Note: the PDK is modified. The flow below ran on IHP SG13G2 with a modified .lib file, in which the cells' delays, pin capacitances and power were randomly rescaled. The results are therefore not those of the original IHP SG13G2. The other PDK files (.lef, .gds, wire RC) are unchanged.

--- src/rtl/uc_multiciclo_pkg.sv ---
// Shared types and constants for the multicycle control unit:
// sequencer state encodings, opcode constants and the decoded control bundle.
package uc_multiciclo_pkg;

    typedef enum logic [1:0] {
        IDLE  = 2'd0,
        FETCH = 2'd1,
        EXEC  = 2'd2,
        HALT  = 2'd3
    } state_t;

    localparam logic [5:0] OP_NOP  = 6'b000000;
    localparam logic [5:0] OP_J    = 6'b000001;
    localparam logic [5:0] OP_JZ   = 6'b000010;
    localparam logic [5:0] OP_JNZ  = 6'b000011;
    localparam logic [5:0] OP_HALT = 6'b111111;

    // Upper three opcode bits select the instruction group
    localparam logic [2:0] GRP_ALU = 3'b001;
    localparam logic [2:0] GRP_LI  = 3'b010;

    typedef struct packed {
        logic       s_inc;
        logic       s_inm;
        logic       we3;
        logic       wez;
        logic [2:0] op;
        logic       pc_en;
        logic       is_halt;
        logic       is_illegal;
    } ctrl_t;

endpackage

--- src/rtl/uc_multiciclo_if.sv ---
// Control-unit <-> datapath bundle: opcode/flag/run inputs, control and status outputs.
// master = control unit, slave = datapath / environment.
interface uc_multiciclo_if #(
    parameter int OPW  = 6,
    parameter int CNTW = 16
);
    logic            run;
    logic [OPW-1:0]  Opcode;
    logic            z;
    logic            s_inc;
    logic            s_inm;
    logic            we3;
    logic            wez;
    logic [2:0]      Op;
    logic            pc_en;
    logic            halted;
    logic            illegal;
    logic [CNTW-1:0] instr_cnt;

    modport master (
        input  run, Opcode, z,
        output s_inc, s_inm, we3, wez, Op, pc_en, halted, illegal, instr_cnt
    );

    modport slave (
        output run, Opcode, z,
        input  s_inc, s_inm, we3, wez, Op, pc_en, halted, illegal, instr_cnt
    );
endinterface

--- src/rtl/uc_multiciclo_decode.sv ---
// Combinational instruction decoder: latched opcode plus zero flag to control bundle.
// Its outputs are only meaningful while the sequencer is in EXEC.
module uc_multiciclo_decode
    import uc_multiciclo_pkg::*;
(
    input  logic [5:0] ir_op,
    input  logic       z,
    output ctrl_t      ctrl
);

    always_comb begin
        ctrl            = '0;
        ctrl.s_inc      = 1'b1;
        ctrl.pc_en      = 1'b1;
        // Exact opcodes take priority over the group matches below
        if (ir_op == OP_NOP) begin
            ctrl.s_inc = 1'b1;
        end else if (ir_op == OP_J) begin
            ctrl.s_inc = 1'b0;
        end else if (ir_op == OP_JZ) begin
            ctrl.s_inc = ~z;
        end else if (ir_op == OP_JNZ) begin
            ctrl.s_inc = z;
        end else if (ir_op == OP_HALT) begin
            ctrl.pc_en   = 1'b0;
            ctrl.is_halt = 1'b1;
        end else if (ir_op[5:3] == GRP_ALU) begin
            ctrl.op  = ir_op[2:0];
            ctrl.we3 = 1'b1;
            ctrl.wez = 1'b1;
        end else if (ir_op[5:3] == GRP_LI) begin
            ctrl.s_inm = 1'b1;
            ctrl.we3   = 1'b1;
        end else begin
            ctrl.is_illegal = 1'b1;
        end
    end

endmodule

--- src/rtl/uc_multiciclo.sv ---
// Two-cycle FETCH/EXEC control unit with run/halt handshake, sticky illegal-opcode
// flag and saturating retired-instruction counter.
module uc_multiciclo
    import uc_multiciclo_pkg::*;
#(
    parameter int OPW  = 6,
    parameter int CNTW = 16
) (
    input  logic             clk,
    input  logic             reset,
    uc_multiciclo_if.master  bus
);

    localparam logic [CNTW-1:0] CNT_MAX = '1;

    state_t          state;
    state_t          state_nxt;
    logic [OPW-1:0]  ir_op;
    logic [CNTW-1:0] instr_cnt;
    logic            illegal;
    ctrl_t           dec;

    uc_multiciclo_decode u_decode (
        .ir_op (ir_op),
        .z     (bus.z),
        .ctrl  (dec)
    );

    always_ff @(posedge clk or negedge reset) begin
        if (!reset) begin
            state <= IDLE;
        end else begin
            state <= state_nxt;
        end
    end

    // Opcode is captured once per instruction so later changes on the bus cannot disturb EXEC
    always_ff @(posedge clk or negedge reset) begin
        if (!reset) begin
            ir_op <= '0;
        end else if (state == FETCH) begin
            ir_op <= bus.Opcode;
        end
    end

    always_ff @(posedge clk or negedge reset) begin
        if (!reset) begin
            instr_cnt <= '0;
            illegal   <= 1'b0;
        end else if (state == EXEC) begin
            if (!dec.is_halt && instr_cnt != CNT_MAX) begin
                instr_cnt <= instr_cnt + 1'b1;
            end
            if (dec.is_illegal) begin
                illegal <= 1'b1;
            end
        end
    end

    always_comb begin
        state_nxt = state;
        bus.s_inc = 1'b1;
        bus.s_inm = 1'b0;
        bus.we3   = 1'b0;
        bus.wez   = 1'b0;
        bus.Op    = 3'b000;
        bus.pc_en = 1'b0;
        case (state)
            IDLE: begin
                if (bus.run) begin
                    state_nxt = FETCH;
                end
            end
            FETCH: begin
                state_nxt = EXEC;
            end
            EXEC: begin
                bus.s_inc = dec.s_inc;
                bus.s_inm = dec.s_inm;
                bus.we3   = dec.we3;
                bus.wez   = dec.wez;
                bus.Op    = dec.op;
                bus.pc_en = dec.pc_en;
                if (dec.is_halt) begin
                    state_nxt = HALT;
                end else if (bus.run) begin
                    state_nxt = FETCH;
                end else begin
                    state_nxt = IDLE;
                end
            end
            HALT: begin
                state_nxt = HALT;
            end
            default: begin
                state_nxt = IDLE;
            end
        endcase
    end

    assign bus.halted    = (state == HALT);
    assign bus.illegal   = illegal;
    assign bus.instr_cnt = instr_cnt;

endmodule
--- src/flat_wrapper.sv ---
// flat-port wrapper written by rule: the top's interface ports become plain ports
module uc_multiciclo_flat import uc_multiciclo_pkg::*;
#(
    parameter int OPW  = 6,
    parameter int CNTW = 16
)
  (clk, reset, bus_run, bus_Opcode, bus_z, bus_s_inc, bus_s_inm, bus_we3, bus_wez, bus_Op, bus_pc_en, bus_halted, bus_illegal, bus_instr_cnt);
  uc_multiciclo_if #(.OPW(OPW), .CNTW(CNTW)) bus_i ();
  input  logic clk;
  input  logic reset;
  input wire logic [$bits(bus_i.run)-1:0] bus_run;
  input wire logic [$bits(bus_i.Opcode)-1:0] bus_Opcode;
  input wire logic [$bits(bus_i.z)-1:0] bus_z;
  output wire logic [$bits(bus_i.s_inc)-1:0] bus_s_inc;
  output wire logic [$bits(bus_i.s_inm)-1:0] bus_s_inm;
  output wire logic [$bits(bus_i.we3)-1:0] bus_we3;
  output wire logic [$bits(bus_i.wez)-1:0] bus_wez;
  output wire logic [$bits(bus_i.Op)-1:0] bus_Op;
  output wire logic [$bits(bus_i.pc_en)-1:0] bus_pc_en;
  output wire logic [$bits(bus_i.halted)-1:0] bus_halted;
  output wire logic [$bits(bus_i.illegal)-1:0] bus_illegal;
  output wire logic [$bits(bus_i.instr_cnt)-1:0] bus_instr_cnt;
  assign bus_i.run = bus_run;
  assign bus_i.Opcode = bus_Opcode;
  assign bus_i.z = bus_z;
  assign bus_s_inc = bus_i.s_inc;
  assign bus_s_inm = bus_i.s_inm;
  assign bus_we3 = bus_i.we3;
  assign bus_wez = bus_i.wez;
  assign bus_Op = bus_i.Op;
  assign bus_pc_en = bus_i.pc_en;
  assign bus_halted = bus_i.halted;
  assign bus_illegal = bus_i.illegal;
  assign bus_instr_cnt = bus_i.instr_cnt;
  uc_multiciclo #(.OPW(OPW), .CNTW(CNTW)) u_core (.clk(clk), .reset(reset), .bus(bus_i));
endmodule
--- config.mk ---
export PLATFORM = ihp-sg13g2
export DESIGN_NAME = uc_multiciclo_flat
export DESIGN_NICKNAME = d
export VERILOG_FILES = /design/src/rtl/uc_multiciclo_pkg.sv /design/src/rtl/uc_multiciclo_if.sv /design/src/rtl/uc_multiciclo_decode.sv /design/src/rtl/uc_multiciclo.sv /design/src/flat_wrapper.sv
export SDC_FILE = /design/constraint.sdc
export NUM_CORES = 1
export LEC_CHECK = 0
export BUFFER_PORTS_ARGS = -buffer_cell sg13g2_buf_4
export CAP_MARGIN = 10
export CORE_MARGIN = 24
export CORE_UTILIZATION = 45
export DETAILED_ROUTE_END_ITERATION = 10
export LIB_FILES = /design/modified/sg13g2_stdcell_typ_1p20V_25C.lib
export PLACE_DENSITY = 0.8
export SLEW_MARGIN = 20
export SYNTH_ARGS = -nofsm -noshare
export SYNTH_HDL_FRONTEND = slang
export SYNTH_SLANG_ARGS = --single-unit
--- constraint.sdc ---
create_clock -name clk -period 4.9 [get_ports clk]
set_clock_uncertainty 0.2 [all_clocks]
set_input_delay 0.98 -clock clk [delete_from_list [all_inputs] [get_ports clk]]
set_output_delay 0.98 -clock clk [all_outputs]
set_load 0.05 [all_outputs]
--- ihp-sg13g2_excerpts/config.mk ---
# Some lines of ihp-sg13g2/config.mk
# A value set with ?= is a default, which the design's own settings replace.
export DONT_USE_CELLS += \
sg13g2_lgcp_1 \
sg13g2_sighold \
sg13g2_slgcp_1 \
sg13g2_dfrbp_2
export IO_PLACER_V ?= Metal2
export IO_PLACER_H ?= Metal3
export MIN_ROUTING_LAYER    ?= Metal2
export MAX_ROUTING_LAYER    ?= Metal5
--- ihp-sg13g2_excerpts/tech.lef ---
# Some lines of ihp-sg13g2/lef/sg13g2_tech.lef
LAYER Metal1
  TYPE ROUTING ;
  DIRECTION HORIZONTAL ;
  PITCH 0.42 ;
  WIDTH 0.16 ;
END Metal1
LAYER Metal2
  TYPE ROUTING ;
  DIRECTION VERTICAL ;
  PITCH 0.48 ;
  WIDTH 0.20 ;
END Metal2
LAYER Metal3
  TYPE ROUTING ;
  DIRECTION HORIZONTAL ;
  PITCH 0.42 ;
  WIDTH 0.20 ;
END Metal3
LAYER Metal4
  TYPE ROUTING ;
  DIRECTION VERTICAL ;
  PITCH 0.48 ;
  WIDTH 0.20 ;
END Metal4
LAYER Metal5
  TYPE ROUTING ;
  DIRECTION HORIZONTAL ;
  PITCH 0.42 ;
  WIDTH 0.20 ;
END Metal5
# Some lines of ihp-sg13g2/lef/sg13g2_stdcell.lef
SITE CoreSite
  CLASS CORE ;
  SIZE 0.48 BY 3.78 ;
END CoreSite
--- ihp-sg13g2_excerpts/setRC.tcl ---
# Some lines of ihp-sg13g2/setRC.tcl
# Resistance in kohm and capacitance in pF, per um of wire. Final timing uses extracted values instead.
set_layer_rc -layer Metal2 -resistance 2.53519E-03 -capacitance 1.69121E-04
set_layer_rc -layer Metal3 -resistance 1.54329E-03 -capacitance 1.82832E-04
set_layer_rc -layer Metal4 -resistance 6.31424E-04 -capacitance 1.66454E-04
set_layer_rc -layer Metal5 -resistance 6.84051E-04 -capacitance 8.57431E-05
set_wire_rc -signal -resistance 2.07259E-03 -capacitance 1.73072E-04
set_wire_rc -clock -resistance 2.48603E-03 -capacitance 1.44812E-04
--- ihp-sg13g2_excerpts/modified/cells.lib ---
/* modified .lib (not the original values) */
/* Excerpt of the modified library that the flow read. It holds, for a selection of cell families,
   the type with the most instances after synthesis (run 1). It also covers part of the worst setup
   path after synthesis (run 1). Some of that path's arcs have their delay table, with only the
   index points near the path's slews and loads. The other tables are samples, cut to their first
   index points. Other cells, attributes and tables are omitted. */
/* /design/modified/sg13g2_stdcell_typ_1p20V_25C.lib (modified) */
library (sg13g2_stdcell_typ_1p20V_25C) {
  delay_model : table_lookup;
  capacitive_load_unit (1,pf);
  leakage_power_unit : "1pW";
  time_unit : "1ns";
  voltage_unit : "1V";
  nom_voltage : 1.2;
  power_lut_template (POWER_7x7ds1) {
    variable_1 : input_transition_time;
    variable_2 : total_output_net_capacitance;
  }
  lu_table_template (TIMING_DELAY_7x7ds1) {
    variable_1 : input_net_transition;
    variable_2 : total_output_net_capacitance;
  }
  power_lut_template (passive_POWER_7x1ds1) {
    variable_1 : input_transition_time;
  }
  cell (sg13g2_a21o_1) {
    area : 12.7008;
    cell_leakage_power : 98.1435;
    pin (X) {
      direction : "output";
      function : "((A1*A2)+B1)";
      max_capacitance : 0.3;
      timing () {
        related_pin : "A1";
        timing_sense : positive_unate;
        timing_type : combinational;
        cell_rise (TIMING_DELAY_7x7ds1) {
          index_1 ("0.0186, 0.0966, 0.174");
          index_2 ("0.001, 0.0234, 0.039");
          values ( \
            "0.115499, 0.216588, 0.279526", \
            "0.166799, 0.268066, 0.330975", \
            "0.203156, 0.306029, 0.368986" \
          );
        }
      }
    }
    pin (A1) {
      direction : "input";
      capacitance : 0.00203818;
    }
    pin (A2) {
      direction : "input";
      capacitance : 0.00210551;
    }
    pin (B1) {
      direction : "input";
      capacitance : 0.00197372;
    }
  }
  cell (sg13g2_and2_1) {
    area : 9.072;
    cell_leakage_power : 93.5748;
    pin (X) {
      direction : "output";
      function : "(A*B)";
      max_capacitance : 0.3;
      timing () {
        related_pin : "A";
        timing_sense : positive_unate;
        timing_type : combinational;
        cell_rise (TIMING_DELAY_7x7ds1) {
          index_1 ("0.0186, 0.0966, 0.174");
          index_2 ("0.001, 0.0234, 0.039");
          values ( \
            "0.108728, 0.221534, 0.293207", \
            "0.161519, 0.275922, 0.34747", \
            "0.196162, 0.31192, 0.383839" \
          );
        }
      }
    }
    pin (A) {
      direction : "input";
      capacitance : 0.00190692;
    }
    pin (B) {
      direction : "input";
      capacitance : 0.00190209;
    }
  }
  cell (sg13g2_buf_8) {
    area : 23.5872;
    cell_leakage_power : 491.81;
    pin (X) {
      direction : "output";
      function : "A";
      max_capacitance : 2.4;
      timing () {
        related_pin : "A";
        timing_sense : positive_unate;
        timing_type : combinational;
        cell_rise (TIMING_DELAY_7x7ds1) {
          index_1 ("0.0186, 0.0966");
          index_2 ("0.001, 0.1872");
          values ( \
            "0.0843643, 0.194354", \
            "0.141455, 0.253219" \
          );
        }
      }
    }
    pin (A) {
      direction : "input";
      capacitance : 0.00753789;
    }
  }
  cell (sg13g2_dfrbpq_1) {
    area : 48.9888;
    cell_leakage_power : 387.992;
    pin (Q) {
      direction : "output";
      function : "IQ";
      max_capacitance : 0.3;
      timing () {
        related_pin : "CLK";
        timing_sense : non_unate;
        timing_type : rising_edge;
        cell_fall (TIMING_DELAY_7x7ds1) {
          index_1 ("0.0186, 0.0966, 0.174");
          index_2 ("0.001, 0.0234, 0.039");
          values ( \
            "0.274627, 0.37223, 0.433841", \
            "0.341571, 0.439398, 0.501253", \
            "0.386575, 0.48435, 0.546138" \
          );
        }
      }
    }
    pin (CLK) {
      direction : "input";
      capacitance : 0.00216035;
      internal_power () {
        rise_power (passive_POWER_7x1ds1) {
          index_1 ("0.0186, 0.0966");
          values ( \
            "0.0121515, 0.0117266" \
          );
        }
      }
    }
    pin (D) {
      direction : "input";
      capacitance : 0.0011073;
    }
    pin (RESET_B) {
      direction : "input";
      capacitance : 0.00396759;
    }
    ff (IQ,IQN) {
      clear : "RESET_B'";
      clocked_on : "CLK";
      next_state : "D";
    }
  }
  cell (sg13g2_inv_1) {
    area : 5.4432;
    cell_leakage_power : 69.9336;
    pin (Y) {
      direction : "output";
      function : "!(A)";
      max_capacitance : 0.3;
      timing () {
        related_pin : "A";
        timing_sense : negative_unate;
        timing_type : combinational;
        cell_rise (TIMING_DELAY_7x7ds1) {
          index_1 ("0.0186, 0.0966");
          index_2 ("0.001, 0.0234, 0.039");
          values ( \
            "0.0246776, 0.101876, 0.153764", \
            "0.0478001, 0.152855, 0.20681" \
          );
        }
      }
    }
    pin (A) {
      direction : "input";
      capacitance : 0.00232263;
    }
  }
  cell (sg13g2_mux2_1) {
    area : 18.144;
    cell_leakage_power : 137.95;
    pin (X) {
      direction : "output";
      function : "(!S*A0)+(S*A1)";
      max_capacitance : 0.3;
      timing () {
        related_pin : "A0";
        timing_sense : positive_unate;
        timing_type : combinational;
        cell_rise (TIMING_DELAY_7x7ds1) {
          index_1 ("0.0186, 0.0966");
          index_2 ("0.001, 0.0234");
          values ( \
            "0.138417, 0.262146", \
            "0.200638, 0.32495" \
          );
        }
      }
    }
    pin (A0) {
      direction : "input";
      capacitance : 0.00289177;
    }
    pin (A1) {
      direction : "input";
      capacitance : 0.00299999;
    }
    pin (S) {
      direction : "input";
      capacitance : 0.00525232;
    }
  }
  cell (sg13g2_nand2_1) {
    area : 7.2576;
    cell_leakage_power : 70.6837;
    pin (Y) {
      direction : "output";
      function : "!(A*B)";
      max_capacitance : 0.3;
    }
    pin (A) {
      direction : "input";
      capacitance : 0.0023376;
    }
    pin (B) {
      direction : "input";
      capacitance : 0.00241228;
    }
  }
  cell (sg13g2_nand2b_1) {
    area : 9.072;
    pin (Y) {
      direction : "output";
      function : "!(!A_N*B)";
      max_capacitance : 0.3;
      timing () {
        related_pin : "A_N";
        timing_sense : positive_unate;
        timing_type : combinational;
        cell_fall (TIMING_DELAY_7x7ds1) {
          index_1 ("0.0966, 0.174, 0.3294");
          index_2 ("0.001, 0.0234");
          values ( \
            "0.168847, 0.340847", \
            "0.204415, 0.376943", \
            "0.253919, 0.428394" \
          );
        }
      }
    }
    pin (A_N) {
      direction : "input";
      capacitance : 0.00181617;
    }
    pin (B) {
      direction : "input";
      capacitance : 0.00245055;
    }
  }
  cell (sg13g2_nor4_1) {
    area : 10.8864;
    cell_leakage_power : 56.8642;
    pin (Y) {
      direction : "output";
      function : "!(A+B+C+D)";
      max_capacitance : 0.3;
      timing () {
        related_pin : "D";
        timing_sense : negative_unate;
        timing_type : combinational;
        cell_rise (TIMING_DELAY_7x7ds1) {
          index_1 ("0.0966, 0.174");
          index_2 ("0.039, 0.0648, 0.108");
          values ( \
            "0.935723, 1.45249, 2.31501", \
            "0.981531, 1.49833, 2.36171" \
          );
        }
      }
      internal_power () {
        related_pin : "D";
        rise_power (POWER_7x7ds1) {
          index_1 ("0.0186, 0.0966, 0.174");
          index_2 ("0.001, 0.0234, 0.039");
          values ( \
            "0.00464551, 0.00504113, 0.00502603", \
            "0.00442765, 0.00474304, 0.00478256", \
            "0.00455768, 0.0046545, 0.00469836" \
          );
        }
      }
    }
    pin (A) {
      direction : "input";
      capacitance : 0.00313609;
    }
    pin (B) {
      direction : "input";
      capacitance : 0.00315315;
    }
    pin (C) {
      direction : "input";
      capacitance : 0.00312095;
    }
    pin (D) {
      direction : "input";
      capacitance : 0.00297422;
    }
  }
  cell (sg13g2_o21ai_1) {
    area : 9.072;
    cell_leakage_power : 106.378;
    pin (Y) {
      direction : "output";
      function : "!((A1+A2)*B1)";
      max_capacitance : 0.3;
      timing () {
        related_pin : "A1";
        timing_sense : negative_unate;
        timing_type : combinational;
        cell_rise (TIMING_DELAY_7x7ds1) {
          index_1 ("0.0186, 0.0966, 0.174");
          index_2 ("0.001, 0.0234, 0.039");
          values ( \
            "0.0835519, 0.279534, 0.41373", \
            "0.119185, 0.32004, 0.45459", \
            "0.142355, 0.354706, 0.489749" \
          );
        }
      }
    }
    pin (A1) {
      direction : "input";
      capacitance : 0.00252866;
    }
    pin (A2) {
      direction : "input";
      capacitance : 0.00250545;
    }
    pin (B1) {
      direction : "input";
      capacitance : 0.00240722;
    }
  }
  cell (sg13g2_or2_1) {
    area : 9.072;
    cell_leakage_power : 114.895;
    pin (X) {
      direction : "output";
      function : "(A+B)";
      max_capacitance : 0.3;
      timing () {
        related_pin : "B";
        timing_sense : positive_unate;
        timing_type : combinational;
        cell_rise (TIMING_DELAY_7x7ds1) {
          index_1 ("1.263, 2.5074");
          index_2 ("0.0234, 0.039, 0.0648, 0.108");
          values ( \
            "0.542324, 0.614609, 0.734109, 0.934798", \
            "0.68527, 0.76433, 0.886486, 1.08893" \
          );
        }
      }
    }
    pin (A) {
      direction : "input";
      capacitance : 0.00249344;
    }
    pin (B) {
      direction : "input";
      capacitance : 0.00232009;
    }
  }
  cell (sg13g2_xor2_1) {
    area : 14.5152;
    cell_leakage_power : 158.943;
    pin (X) {
      direction : "output";
      function : "(A^B)";
      max_capacitance : 0.3;
      timing () {
        related_pin : "A";
        timing_sense : non_unate;
        timing_type : combinational;
        cell_rise (TIMING_DELAY_7x7ds1) {
          index_1 ("0.0186, 0.0966, 0.174");
          index_2 ("0.001, 0.0234");
          values ( \
            "0.0634243, 0.20592", \
            "0.0943268, 0.241668", \
            "0.113238, 0.27176" \
          );
        }
      }
      internal_power () {
        related_pin : "B";
        rise_power (POWER_7x7ds1) {
          index_1 ("0.0186, 0.0966");
          index_2 ("0.001, 0.0234, 0.039");
          values ( \
            "0.00727312, 0.00684456, 0.00662301", \
            "0.00655986, 0.00650303, 0.00635989" \
          );
        }
      }
    }
    pin (A) {
      direction : "input";
      capacitance : 0.00448131;
    }
    pin (B) {
      direction : "input";
      capacitance : 0.00400578;
    }
  }
}
# results with the modified .lib
# The excerpt's cells in the synthesized netlist (run 1)
[synth_cells_by_type]
columns = ["lib_cell", "count", "area_um2"]
rows = [
  ["dfrbpq_1", 25, 1224.7],
  ["nor4_1", 11, 119.8],
  ["xor2_1", 10, 145.2],
  ["nand2_1", 8, 58.1],
  ["inv_1", 7, 38.1],
  ["mux2_1", 6, 108.9],
  ["and2_1", 5, 45.4],
  ["o21ai_1", 5, 45.4],
  ["or2_1", 3, 27.2],
  ["buf_8", 2, 47.2],
  ["a21o_1", 2, 25.4],
  ["nand2b_1", 2, 18.1],
  ["other types (11)", 32, 373.8],
  ["total", 118, 2277.1],
]

# Worst setup path after synthesis (run 1), arc by arc
# No wires, ideal clock.
[synth_path_start]
kind = "reg-to-output"
launch_clock_arrival_ns = 0.0000
[synth_path_arcs]
columns = ["lib_cell", "arc", "edge_in_out", "input_slew_ns", "fanout", "output_load_pF", "cell_delay_ns", "t_out_ns"]
rows = [
  ["dfrbpq_1", "CLK->Q", "rise->fall", 0.0000, 7, 0.0158, 0.3233, 0.3233],
  ["nand2b_1", "A_N->Y", "fall->fall", 0.1015, 2, 0.0058, 0.2083, 0.5316],
  ["nor4_1", "D->Y", "fall->rise", 0.1042, 2, 0.0524, 1.2080, 1.7396],
  ["or2_1", "B->X", "rise->rise", 1.5426, 1, 0.0500, 0.6994, 2.4390],
]
[synth_path_end]
arrival_time_ns = 2.4390
required_time_ns = 3.7200
path_slack_ns = 1.2810

# results with the modified .lib
==> out/results.tsv, run 1 <==
stage	metric	value	unit
cts	tritoncts	built	
floorplan	fp.coreArea	4830	sq um
place	portBuffers	35	
detailed_routing	wl	4.32	mm
cts	numCtsBuffers	5	
cts	clock-sinks	25	
detailed_routing	firstDrtPassIters	4	
cts	cts_resized	0	
floorplan	die_w	119	microns
logic_synthesis	ys_warn_count	1	
critical_path	regToRegSetupSlack	2.14	ns
sta	fin_tns_setup	0	ns
power	powerDensity	279	nW/um^2
critical_path	crit_type	reg2out	
floorplan	die_area	14200	sq um
logic_synthesis	synthCells	118	
floorplan	placementRows	18	
cts	postCtsSetupBuffers	0	
hold_path	min_path_type	reg2reg	
floorplan	die_y	119	microns
outcome	outcome	finished, final reports clean	
floorplan	well_tap_count	0	
sta	rsz0062_at_grt	false	
sta	worstMarginPinSlew	0.615	ns
detailed_routing	vias_per_cell	6.17	
global_route	grt_max_degree	9	
logic_synthesis	synth_compound_area_share	3.51	%
critical_path	timing.rr.end	u_core.bus.instr_cnt[9]	
logic_synthesis	ys_seq_area_share	53.8	%
detailed_routing	vias	1006	
critical_path	critPathTopFamily	simple AND/OR/NAND/NOR gates	
sta	slew_violations	0	
hold_path	min_path_cells	1	
logic_synthesis	postSynthAreaPerCell	19.3	sq um
global_route	grt_first_pass_wirelength	6.65	mm
critical_path	crit_buf_inv	1	
sta	fin_crit_sh	64.0	%
critical_path	reg2regPathDepth	5	
critical_path	cp_cell_sequence	nand2b_1 > nor3_1 > and2_1 > or2_1 > buf_4	
critical_path	critPathCapture	bus_we3	
critical_path	critPathMaxFanout	7	
global_route	grt_overflow	0	
critical_path	worstSetupStartpointType	register	
cts	clk_latency	0.30	ns
detailed_routing	routed_wire_length_per_instance	26.5	microns
sta	drv_fanout	0	
sta	maxSlewHeadroom	75.5	%
place	dp_hpwl	3.47	mm
layout	syn_to_final_growth	25.3	%
logic_synthesis	synth_mux_area_share	4.78	%
layout	num_antenna_cells	0	
logic_synthesis	ys_ff_latch	25	
critical_path	critPathCaptureType	output pin	
floorplan	io_pins	36	
sta	max_freq	319	MHz
logic_synthesis	synth_comb_area_leader	simple AND/OR/NAND/NOR gates	
layout	drive_gt1_share	28.2	%
cts	clk_pin_slew	0.06	ns
cts	hold_buffers	0	
job	drv_cap	0	
critical_path	cpMaxStageDelayCell	dfrbpq_1	
detailed_routing	drcViolationCount	0	
cts	htreeDepth	2	
global_route	grt_use_total	4.36	%
global_route	grt_antenna_before_repair	0	
logic_synthesis	syn_area	2280	sq um
cts	cts_root_buffer	buf_4	
detailed_routing	ant_nets	0	
critical_path	r2r_start	u_core.bus.instr_cnt[8]	
sta	setup_viol	0	
logic_synthesis	synth.net_count	128	
power	leakage	0.133	uW
critical_path	cpPeakStageDelay	0.40	ns
logic_synthesis	yosys.area_share.xor_xnor	9.56	%
place	gp_congestion	0.508	
power	peakVddDrop	2.16	mV
floorplan	initial_core_util	47.1	%
logic_synthesis	synth_cell_type_count	23	
sta	period_needed	3.13	ns
layout	final_cell_mix	buf_4, dfrbpq_1, nor4_1	
critical_path	worst_ep_required_time	3.72	ns
global_route	grt_pass1_vias	1018	
critical_path	worstSetupStartpoint	u_core.state[0]	
sta	timing.final.hold_violations	0	
layout	layout_commonest_cell	buf_4	
cts	clockBufferDepth	2	
power	power	796	uW
layout	nets	172	
logic_synthesis	yosys.area_share.simple	23.0	%
critical_path	critical_path_depth	5	
critical_path	worstPathArrival	1.95	ns
detailed_routing	drt_iter0_markers	47	
-- sequential cells by signal (all words and copies together) (netlist names) --
register,flops
u_core.ir_op,6
u_core.bus.instr_cnt,16
u_core.state,2
u_core.bus.illegal,1
-- layer usage --
metal	share of wire, %	wire length, microns	track usage, %
Metal4	1.9	81	0
Metal2	61	2650	12.7
Metal5	0	0	0
Metal3	37	1580	5.67
-- through the flow --
step | util (%) | setup WS, ns | instance area, sq um | hold WS [ns] | std cells
global placement | 56.9 | 2.05 | 2750 | 0.261 | 155
global route | 59.0 | 1.58 | 2850 | 0.336 | 163
finish | 59.0 | 1.77 | 2850 | 0.310 | 163
floorplan | - | 1.28 | 2280 | 0.304 | 118
CTS | 59.0 | 1.79 | 2850 | 0.320 | 163
detailed placement | 56.9 | 2.04 | 2750 | 0.276 | 155
-- cells in the mapped netlist --
master / count / area, sq um
nand2_1: 8 / 58.1
o21ai_1: 5 / 45.4
and2_1: 5 / 45.4
a21oi_1: 1 / 9.07
xnor2_1: 5 / 72.6
dfrbpq_1: 25 / 1220
buf_1: 1 / 7.26
inv_1: 7 / 38.1
nor4_1: 11 / 120
nor2_1: 3 / 21.8
nor4_2: 3 / 65.3
nor2b_1: 2 / 18.1
nand4_1: 5 / 54.4
or2_1: 3 / 27.2
buf_8: 2 / 47.2
mux2_1: 6 / 109
nand3_1: 5 / 45.4
nand2b_1: 2 / 18.1
and4_1: 1 / 14.5
buf_4: 2 / 29.0
nor3_1: 4 / 36.3
a21o_1: 2 / 25.4
xor2_1: 10 / 145
-- report_power, final --
| group | switching [uW] | internal, uW |
|---|---|---|
| registers | 39.1 | 387 |
| clock network | 36.5 | 76.8 |
| logic | 129 | 127 |
| total | 204 | 591 |
-- logic make-up after synthesis --
kind of cell,count (synthesis)
XOR/XNOR,15
AND/OR/NAND/NOR,52
multiplexers,6
flip-flops,25
AO/OA/AOI/OAI,8
buffers and inverters,12
-- worst min path at each step --
stage                       startpoint                       to  slack, ns
6_report            u_core.bus.illegal       u_core.bus.illegal       0.31
5_1_grt             u_core.bus.illegal       u_core.bus.illegal       0.34
4_1_cts        u_core.bus.instr_cnt[6]  u_core.bus.instr_cnt[6]       0.32
3_5_place_dp   u_core.bus.instr_cnt[5]  u_core.bus.instr_cnt[5]       0.28
3_3_place_gp   u_core.bus.instr_cnt[5]  u_core.bus.instr_cnt[5]       0.26
2_1_floorplan          u_core.state[1]          u_core.state[0]       0.30
-- layout make-up --
type                            count  area [sq um]
Timing Repair Buffer               42           559
Fill cell                         265          1980
Multi-Input combinational cell     81           931
Inverter                            7          38.1
Clock buffer                        8          99.8
Sequential cell                    25          1220
No activity file was read; power rests on OpenSTA's default activity.
==> run 2, diff against run 1 <==
--- a/config.mk
+++ b/config.mk
@@ -11,7 +11,7 @@
 export CORE_UTILIZATION = 45
 export DETAILED_ROUTE_END_ITERATION = 10
 export LIB_FILES = /design/modified/sg13g2_stdcell_typ_1p20V_25C.lib
-export PLACE_DENSITY = 0.8
+export PLACE_DENSITY = 0.83
 export SLEW_MARGIN = 20
 export SYNTH_ARGS = -nofsm -noshare
 export SYNTH_HDL_FRONTEND = slang
==> constraint.sdc (replaced) <==
create_clock -name clk -period 2.7 [get_ports clk]
set_clock_uncertainty 0.2 [all_clocks]
set_input_delay 0.54 -clock clk [delete_from_list [all_inputs] [get_ports clk]]
set_output_delay 0.54 -clock clk [all_outputs]
set_load 0.05 [all_outputs]
# results with the modified .lib
==> run 2 against run 1 <==
Clock power up 82%. Clock-buffer cell count unchanged. Sequential power up 82%. Sequential share of layout area down 0.62 points. Die area unchanged. Global-route usage about the same. Register-to-register slack worse by 1.8 ns. Non-clock buffer count up 3. Cell area up 1.5%. Critical endpoint is now bus_Op[1]. Largest cell class unchanged. Largest power group unchanged. Highest routed layer unchanged.
==> out/results.tsv, run 2 (same netlist as run 1, synthesis figures left out) <==
stage	metric	value	unit	change
outcome	outcome	finished, final reports clean		
cts	hold_buffers	0		unchanged
job	drv_cap	0		unchanged
layout	stdcell_area	2890	sq um	+1.5%
cts	tritoncts	built		
place	dp_slack	0.333	ns	-1.71 ns
power	powerDensity	504	nW/um^2	+81%
critical_path	critPathCaptureType	output pin		
global_route	grt_antenna_before_repair	0		unchanged
sta	timing.final.hold_violations	0		unchanged
global_route	grt_overflow	0		unchanged
detailed_routing	vias_per_cell	5.90		-4.4%
sta	drv_fanout	0		unchanged
sta	setup_viol	0		unchanged
floorplan	placementRows	18		unchanged
critical_path	crit_type	reg2out		
floorplan	die_area	14200	sq um	unchanged
critical_path	worstSetupStartpoint	u_core.state[0]		
sta	period_needed	2.63	ns	
cts	numCtsBuffers	5		unchanged
global_route	grt_pass1_vias	980		-3.7%
cts	cts_root_buffer	buf_4		
layout	multi_input_area	951	sq um	+2.1%
sta	slew_violations	0		unchanged
layout	nets	175		+1.7%
sta	fin_crit_sh	97.3	%	
critical_path	regToRegSetupSlack	0.30	ns	-1.84 ns
sta	whs	0.287	ns	-0.0234 ns
floorplan	die_y	119	microns	unchanged
critical_path	reg2regPathDepth	5		unchanged
sta	maxSlewHeadroom	76.2	%	+0.74 points
floorplan	initial_core_util	47.1	%	unchanged
detailed_routing	drt_iter0_markers	56		+19%
critical_path	r2r_start	u_core.bus.instr_cnt[3]		
layout	seqCellArea	1220	sq um	unchanged
critical_path	worst_ep_required_time	1.96	ns	-1.76 ns
place	place_area	2770	sq um	+0.66%
floorplan	fp.coreArea	4830	sq um	unchanged
layout	top_regs	u_core.bus.instr_cnt (16), u_core.ir_op (6), u_core.state (2)		
global_route	grt_max_degree	9		unchanged
layout	layout_commonest_cell	buf_4		
place	dp_hpwl	3.42	mm	-1.3%
layout	largest_register_ffs	16		unchanged
place	gp_congestion	0.487		-4.1%
critical_path	critPathMaxFanout	7		unchanged
critical_path	worstSetupStartpointType	register		
detailed_routing	firstDrtPassIters	4		unchanged
power	peakVddDrop	3.70	mV	+71%
global_route	grt_first_pass_wirelength	6.65	mm	unchanged
layout	num_antenna_cells	0		unchanged
layout	final_cell_mix	buf_4, dfrbpq_1, nor4_1, xor2_1, buf_1		
detailed_routing	drcViolationCount	0		unchanged
floorplan	die_w	119	microns	unchanged
cts	clk_pin_slew	0.06	ns	about the same
layout	fillers	248		-6.4%
cts	clockBufferDepth	2		unchanged
cts	clk_latency	0.30	ns	about the same
detailed_routing	vias	979		-2.7%
floorplan	well_tap_count	0		unchanged
hold_path	min_path_type	reg2reg		
critical_path	timing.rr.end	u_core.bus.instr_cnt[11]		
cts	htreeDepth	2		unchanged
critical_path	worstPathArrival	1.89	ns	-0.06 ns
layout	regMostFlops	u_core.bus.instr_cnt		
detailed_routing	ant_nets	0		unchanged
detailed_routing	wl	4.31	mm	-0.14%
global_route	grt_use_total	4.39	%	+0.029 points
floorplan	io_pins	36		unchanged
cts	clock-sinks	25		unchanged
layout	drive_gt1_share	29.5	%	+1.3 points
power	leakage	0.132	uW	-1.2%
sta	worstMarginPinSlew	0.596	ns	-0.0185 ns
place	portBuffers	35		unchanged
sta	timing.final.ws_setup	0.0734	ns	-1.69 ns
detailed_routing	routed_wire_length_per_instance	26.0	microns	-1.9%
sta	max_freq	381	MHz	
critical_path	critPathCapture	bus_Op[1]		
layout	syn_to_final_growth	27.1	%	
run 2: cell count changes in the layout (fill, tap and decap cells not counted):
cell | previous run | this run
and2_1 | 5 | 4
nor4_2 | 3 | 4
nor3_1 | 4 | 3
nor4_1 | 11 | 10
and2_2 | 0 | 1
nor3_2 | 0 | 1
buf_1 | 7 | 10
run 2: metrics by stage:
stage                     total power, uW  utilization, %  instances  TNS [ns]
after floorplan                      1090               -        118         0
after global placement               1240            57.3        156         0
after detailed placement             1250            57.3        156         0
after CTS                            1460            59.4        164         0
after global routing                 1530            59.9        166    -0.314
final                                1460            59.9        166         0
run 2: layout make-up:
type                       count  area share [%]
sequential                    25            42.3
multi-input combinational     81            32.9
timing repair buffer          45            20.1
clock buffer                   8            3.45
inverter                       7            1.32
run 2: worst min-delay path by stage:
stage,startpoint,to,cells past startpoint
2_1_floorplan,u_core.state[1],u_core.state[0],2
3_3_place_gp,u_core.bus.instr_cnt[5],u_core.bus.instr_cnt[5],1
3_5_place_dp,u_core.bus.instr_cnt[5],u_core.bus.instr_cnt[5],1
4_1_cts,bus_Opcode[4],u_core.ir_op[4],3
5_1_grt,bus_run,u_core.state[0],3
6_report,u_core.bus.instr_cnt[5],u_core.bus.instr_cnt[5],1
run 2: repair_timing:
item,CTS,global route
gates resized for setup,0,2
setup endpoints to repair,0,5
setup buffers,0,2
run 2: per-layer routing:
metal / track usage (%) / wire, microns
Metal3: 5.70 / 1550
Metal4: 0 / 142
Metal5: 0 / 0
Metal2: 12.8 / 2610
run 2: worst max-delay path: stages (launching register included):
cell and delay, ns:
dfrbpq_1 0.40, nand2b_1 0.27, nor3_2 0.22, and2_2 0.29, and2_1 0.19, buf_4 0.22
run 2: where the power goes:
part	internal, uW	switching [uW]
sequential	703	74.1
combinational	239	237
clock	139	66.2
==> run 3, diff against run 2 <==
--- a/config.mk
+++ b/config.mk
@@ -7,11 +7,14 @@
 export LEC_CHECK = 0
 export BUFFER_PORTS_ARGS = -buffer_cell sg13g2_buf_4
 export CAP_MARGIN = 10
+export CELL_PAD_IN_SITES_DETAIL_PLACEMENT = 1
+export CELL_PAD_IN_SITES_GLOBAL_PLACEMENT = 1
+export CORE_ASPECT_RATIO = 0.75
 export CORE_MARGIN = 24
-export CORE_UTILIZATION = 45
+export CORE_UTILIZATION = 38
 export DETAILED_ROUTE_END_ITERATION = 10
 export LIB_FILES = /design/modified/sg13g2_stdcell_typ_1p20V_25C.lib
-export PLACE_DENSITY = 0.83
+export PLACE_DENSITY = 0.86
 export SLEW_MARGIN = 20
 export SYNTH_ARGS = -nofsm -noshare
 export SYNTH_HDL_FRONTEND = slang
# results with the modified .lib
==> run 3 against run 2 <==
First-iteration DRC count rose by 13%. Setup slack better by 0.019 ns. Cell count rose by 0.60%. Sequential share of layout area decreased by 0.15 points. Total power is 2.9% higher. Non-clock buffer count increased by 1. Global-route usage up 0.29 points. Hold slack got worse by 0.0015 ns. Cell area rose by 0.50%. Die area up 11%. Routed wire length increased by 23%. Register-to-register slack got worse by 0.15 ns. Critical path type unchanged. Largest cell class unchanged. Largest power group unchanged. Highest routed layer unchanged.
==> out/results.tsv, run 3 (same netlist as run 1, synthesis figures left out) <==
stage	metric	value	unit	change
detailed_routing	drcViolationCount	0		unchanged
place	place_area	2780	sq um	+0.26%
detailed_routing	wl	5.30	mm	+23%
sta	setup_viol	0		unchanged
floorplan	initial_core_util	39.7	%	-7.4 points
detailed_routing	ant_nets	0		unchanged
sta	drv_fanout	0		unchanged
sta	period_needed	2.61	ns	-0.0188 ns
floorplan	die_y	115	microns	-3.4%
sta	worstMarginPinSlew	0.680	ns	+0.0832 ns
sta	fin_crit_sh	96.6	%	-0.70 points
layout	drive_gt1_share	30.5	%	+1.0 points
critical_path	reg2regPathDepth	6		+1
power	peakVddDrop	5.43	mV	+47%
cts	clk_pin_slew	0.07	ns	about the same
job	drv_cap	0		unchanged
hold_path	min_path_type	in2reg		
floorplan	placementRows	17		-1
cts	htreeDepth	2		unchanged
place	dp.cells	157		+0.64%
floorplan	well_tap_count	0		unchanged
critical_path	critPathCaptureType	output pin		
place	portBuffers	35		unchanged
layout	regMostFlops	u_core.bus.instr_cnt		
place	gp_congestion	0.494		+1.3%
global_route	grt_antenna_before_repair	0		unchanged
sta	maxSlewHeadroom	72.9	%	-3.3 points
detailed_routing	firstDrtPassIters	4		unchanged
cts	clock-sinks	25		unchanged
hold_path	hold_end	u_core.ir_op[4]		
layout	fillers	381		+54%
sta	fin_tns_setup	0	ns	unchanged
global_route	grt_first_pass_wirelength	8.11	mm	+22%
hold_path	min_path_cells	3		+2
floorplan	die_w	137	microns	+15%
layout	top_regs	u_core.bus.instr_cnt (16), u_core.ir_op (6), u_core.state (2)		
layout	final_cells	167		+0.60%
hold_path	worstHoldStart	bus_Opcode[4]		
floorplan	fp.coreArea	5740	sq um	+19%
global_route	grt_pass1_vias	1130		+15%
cts	cts_root_buffer	buf_4		
detailed_routing	routed_wire_length_per_instance	31.7	microns	+22%
layout	nets	176		+0.57%
critical_path	timing.rr.end	u_core.bus.instr_cnt[3]		
critical_path	crit_type	reg2out		
critical_path	critPathMaxFanout	7		unchanged
place	dp_slack	0.283	ns	-0.0494 ns
cts	hold_buffers	0		unchanged
power	leakage	0.171	uW	+30%
layout	stdcell_area	2910	sq um	+0.50%
place	dp_hpwl	4.24	mm	+24%
sta	timing.final.ws_setup	0.0922	ns	+0.0188 ns
critical_path	worst_ep_required_time	1.96	ns	about the same
floorplan	die_area	15800	sq um	+11%
critical_path	r2r_start	u_core.ir_op[5]		
cts	tritoncts	built		
critical_path	worstSetupStartpointType	register		
floorplan	io_pins	36		unchanged
layout	largest_register_ffs	16		unchanged
critical_path	worstPathArrival	1.87	ns	-0.02 ns
cts	clk_latency	0.31	ns	about the same
cts	clockBufferDepth	2		unchanged
detailed_routing	vias	1045		+6.7%
global_route	grt_use_total	4.68	%	+0.29 points
detailed_routing	vias_per_cell	6.26		+6.1%
sta	max_freq	383	MHz	+0.72%
layout	syn_to_final_growth	27.7	%	
sta	timing.final.hold_violations	0		unchanged
layout	final_cell_mix	buf_4, dfrbpq_1, buf_1		
critical_path	regToRegSetupSlack	0.15	ns	-0.15 ns
global_route	grt_overflow	0		unchanged
layout	num_antenna_cells	0		unchanged
cts	numCtsBuffers	5		unchanged
power	powerDensity	516	nW/um^2	+2.4%
sta	slew_violations	0		unchanged
detailed_routing	drt_iter0_markers	63		+13%
global_route	grt_max_degree	9		unchanged
outcome	outcome	finished, final reports clean		
layout	layout_commonest_cell	buf_4		
sta	whs	0.285	ns	-0.00146 ns
[run 3: worst max-delay path, cell delays in order, from the launching register on]
cell	delay, ns
dfrbpq_2	0.40
nand2b_2	0.26
buf_1	0.19
nor4_2	0.25
or2_1	0.24
buf_4	0.21
[run 3: how the worst max path moves through the flow]
stage	startpoint	end	slack [ns]	cells after the start
6_report	u_core.state[0]	bus_we3	0.09	5
5_1_grt	u_core.state[0]	bus_we3	-0.04	5
4_1_cts	u_core.ir_op[5]	bus_pc_en	0.02	4
3_5_place_dp	u_core.bus.instr_cnt[8]	u_core.bus.instr_cnt[11]	0.28	5
3_3_place_gp	u_core.bus.instr_cnt[8]	u_core.bus.instr_cnt[9]	0.36	5
2_1_floorplan	u_core.state[0]	bus_we3	0.12	3
[run 3: report_power, final]
part | total [uW] | switching (uW) | internal [uW]
Sequential | 788 | 83.8 | 704
Combinational | 502 | 255 | 246
Clock | 211 | 71.5 | 140
Total | 1500 | 411 | 1090
[run 3: area by class of cell]
cell class | count | area [sq um] | share of cell area [%]
flip-flops and latches | 25 | 1230 | 42.2
multi-input cells | 81 | 956 | 32.9
repair buffers | 46 | 588 | 20.2
clock buffers | 8 | 99.8 | 3.43
inverters | 7 | 38.1 | 1.31
[run 3: repair_timing]
action                                  4_1_cts  5_1_grt
gates resized for setup                       2        2
pin swaps                                     0        1
cloned                                        0        0
setup buffers                                 0        2
endpoints found under the setup margin        4        5
[run 3: per-layer routing]
layer	track usage (%)	routed length (microns)	up-vias
Metal5	0	0	-
Metal4	0	31	0
Metal3	5.74	1870	15
Metal2	14.4	3390	500
Metal1	-	-	530
[run 3: per-stage QoR]
| stage | total power (uW) | util [%] |
|---|---|---|
| 4_1_cts | 1490 | 50.3 |
| 3_5_place_dp | 1280 | 48.4 |
| 6_report | 1500 | 50.7 |
| 5_1_grt | 1570 | 50.7 |
| 2_1_floorplan | 1090 | - |
| 3_3_place_gp | 1250 | 48.4 |
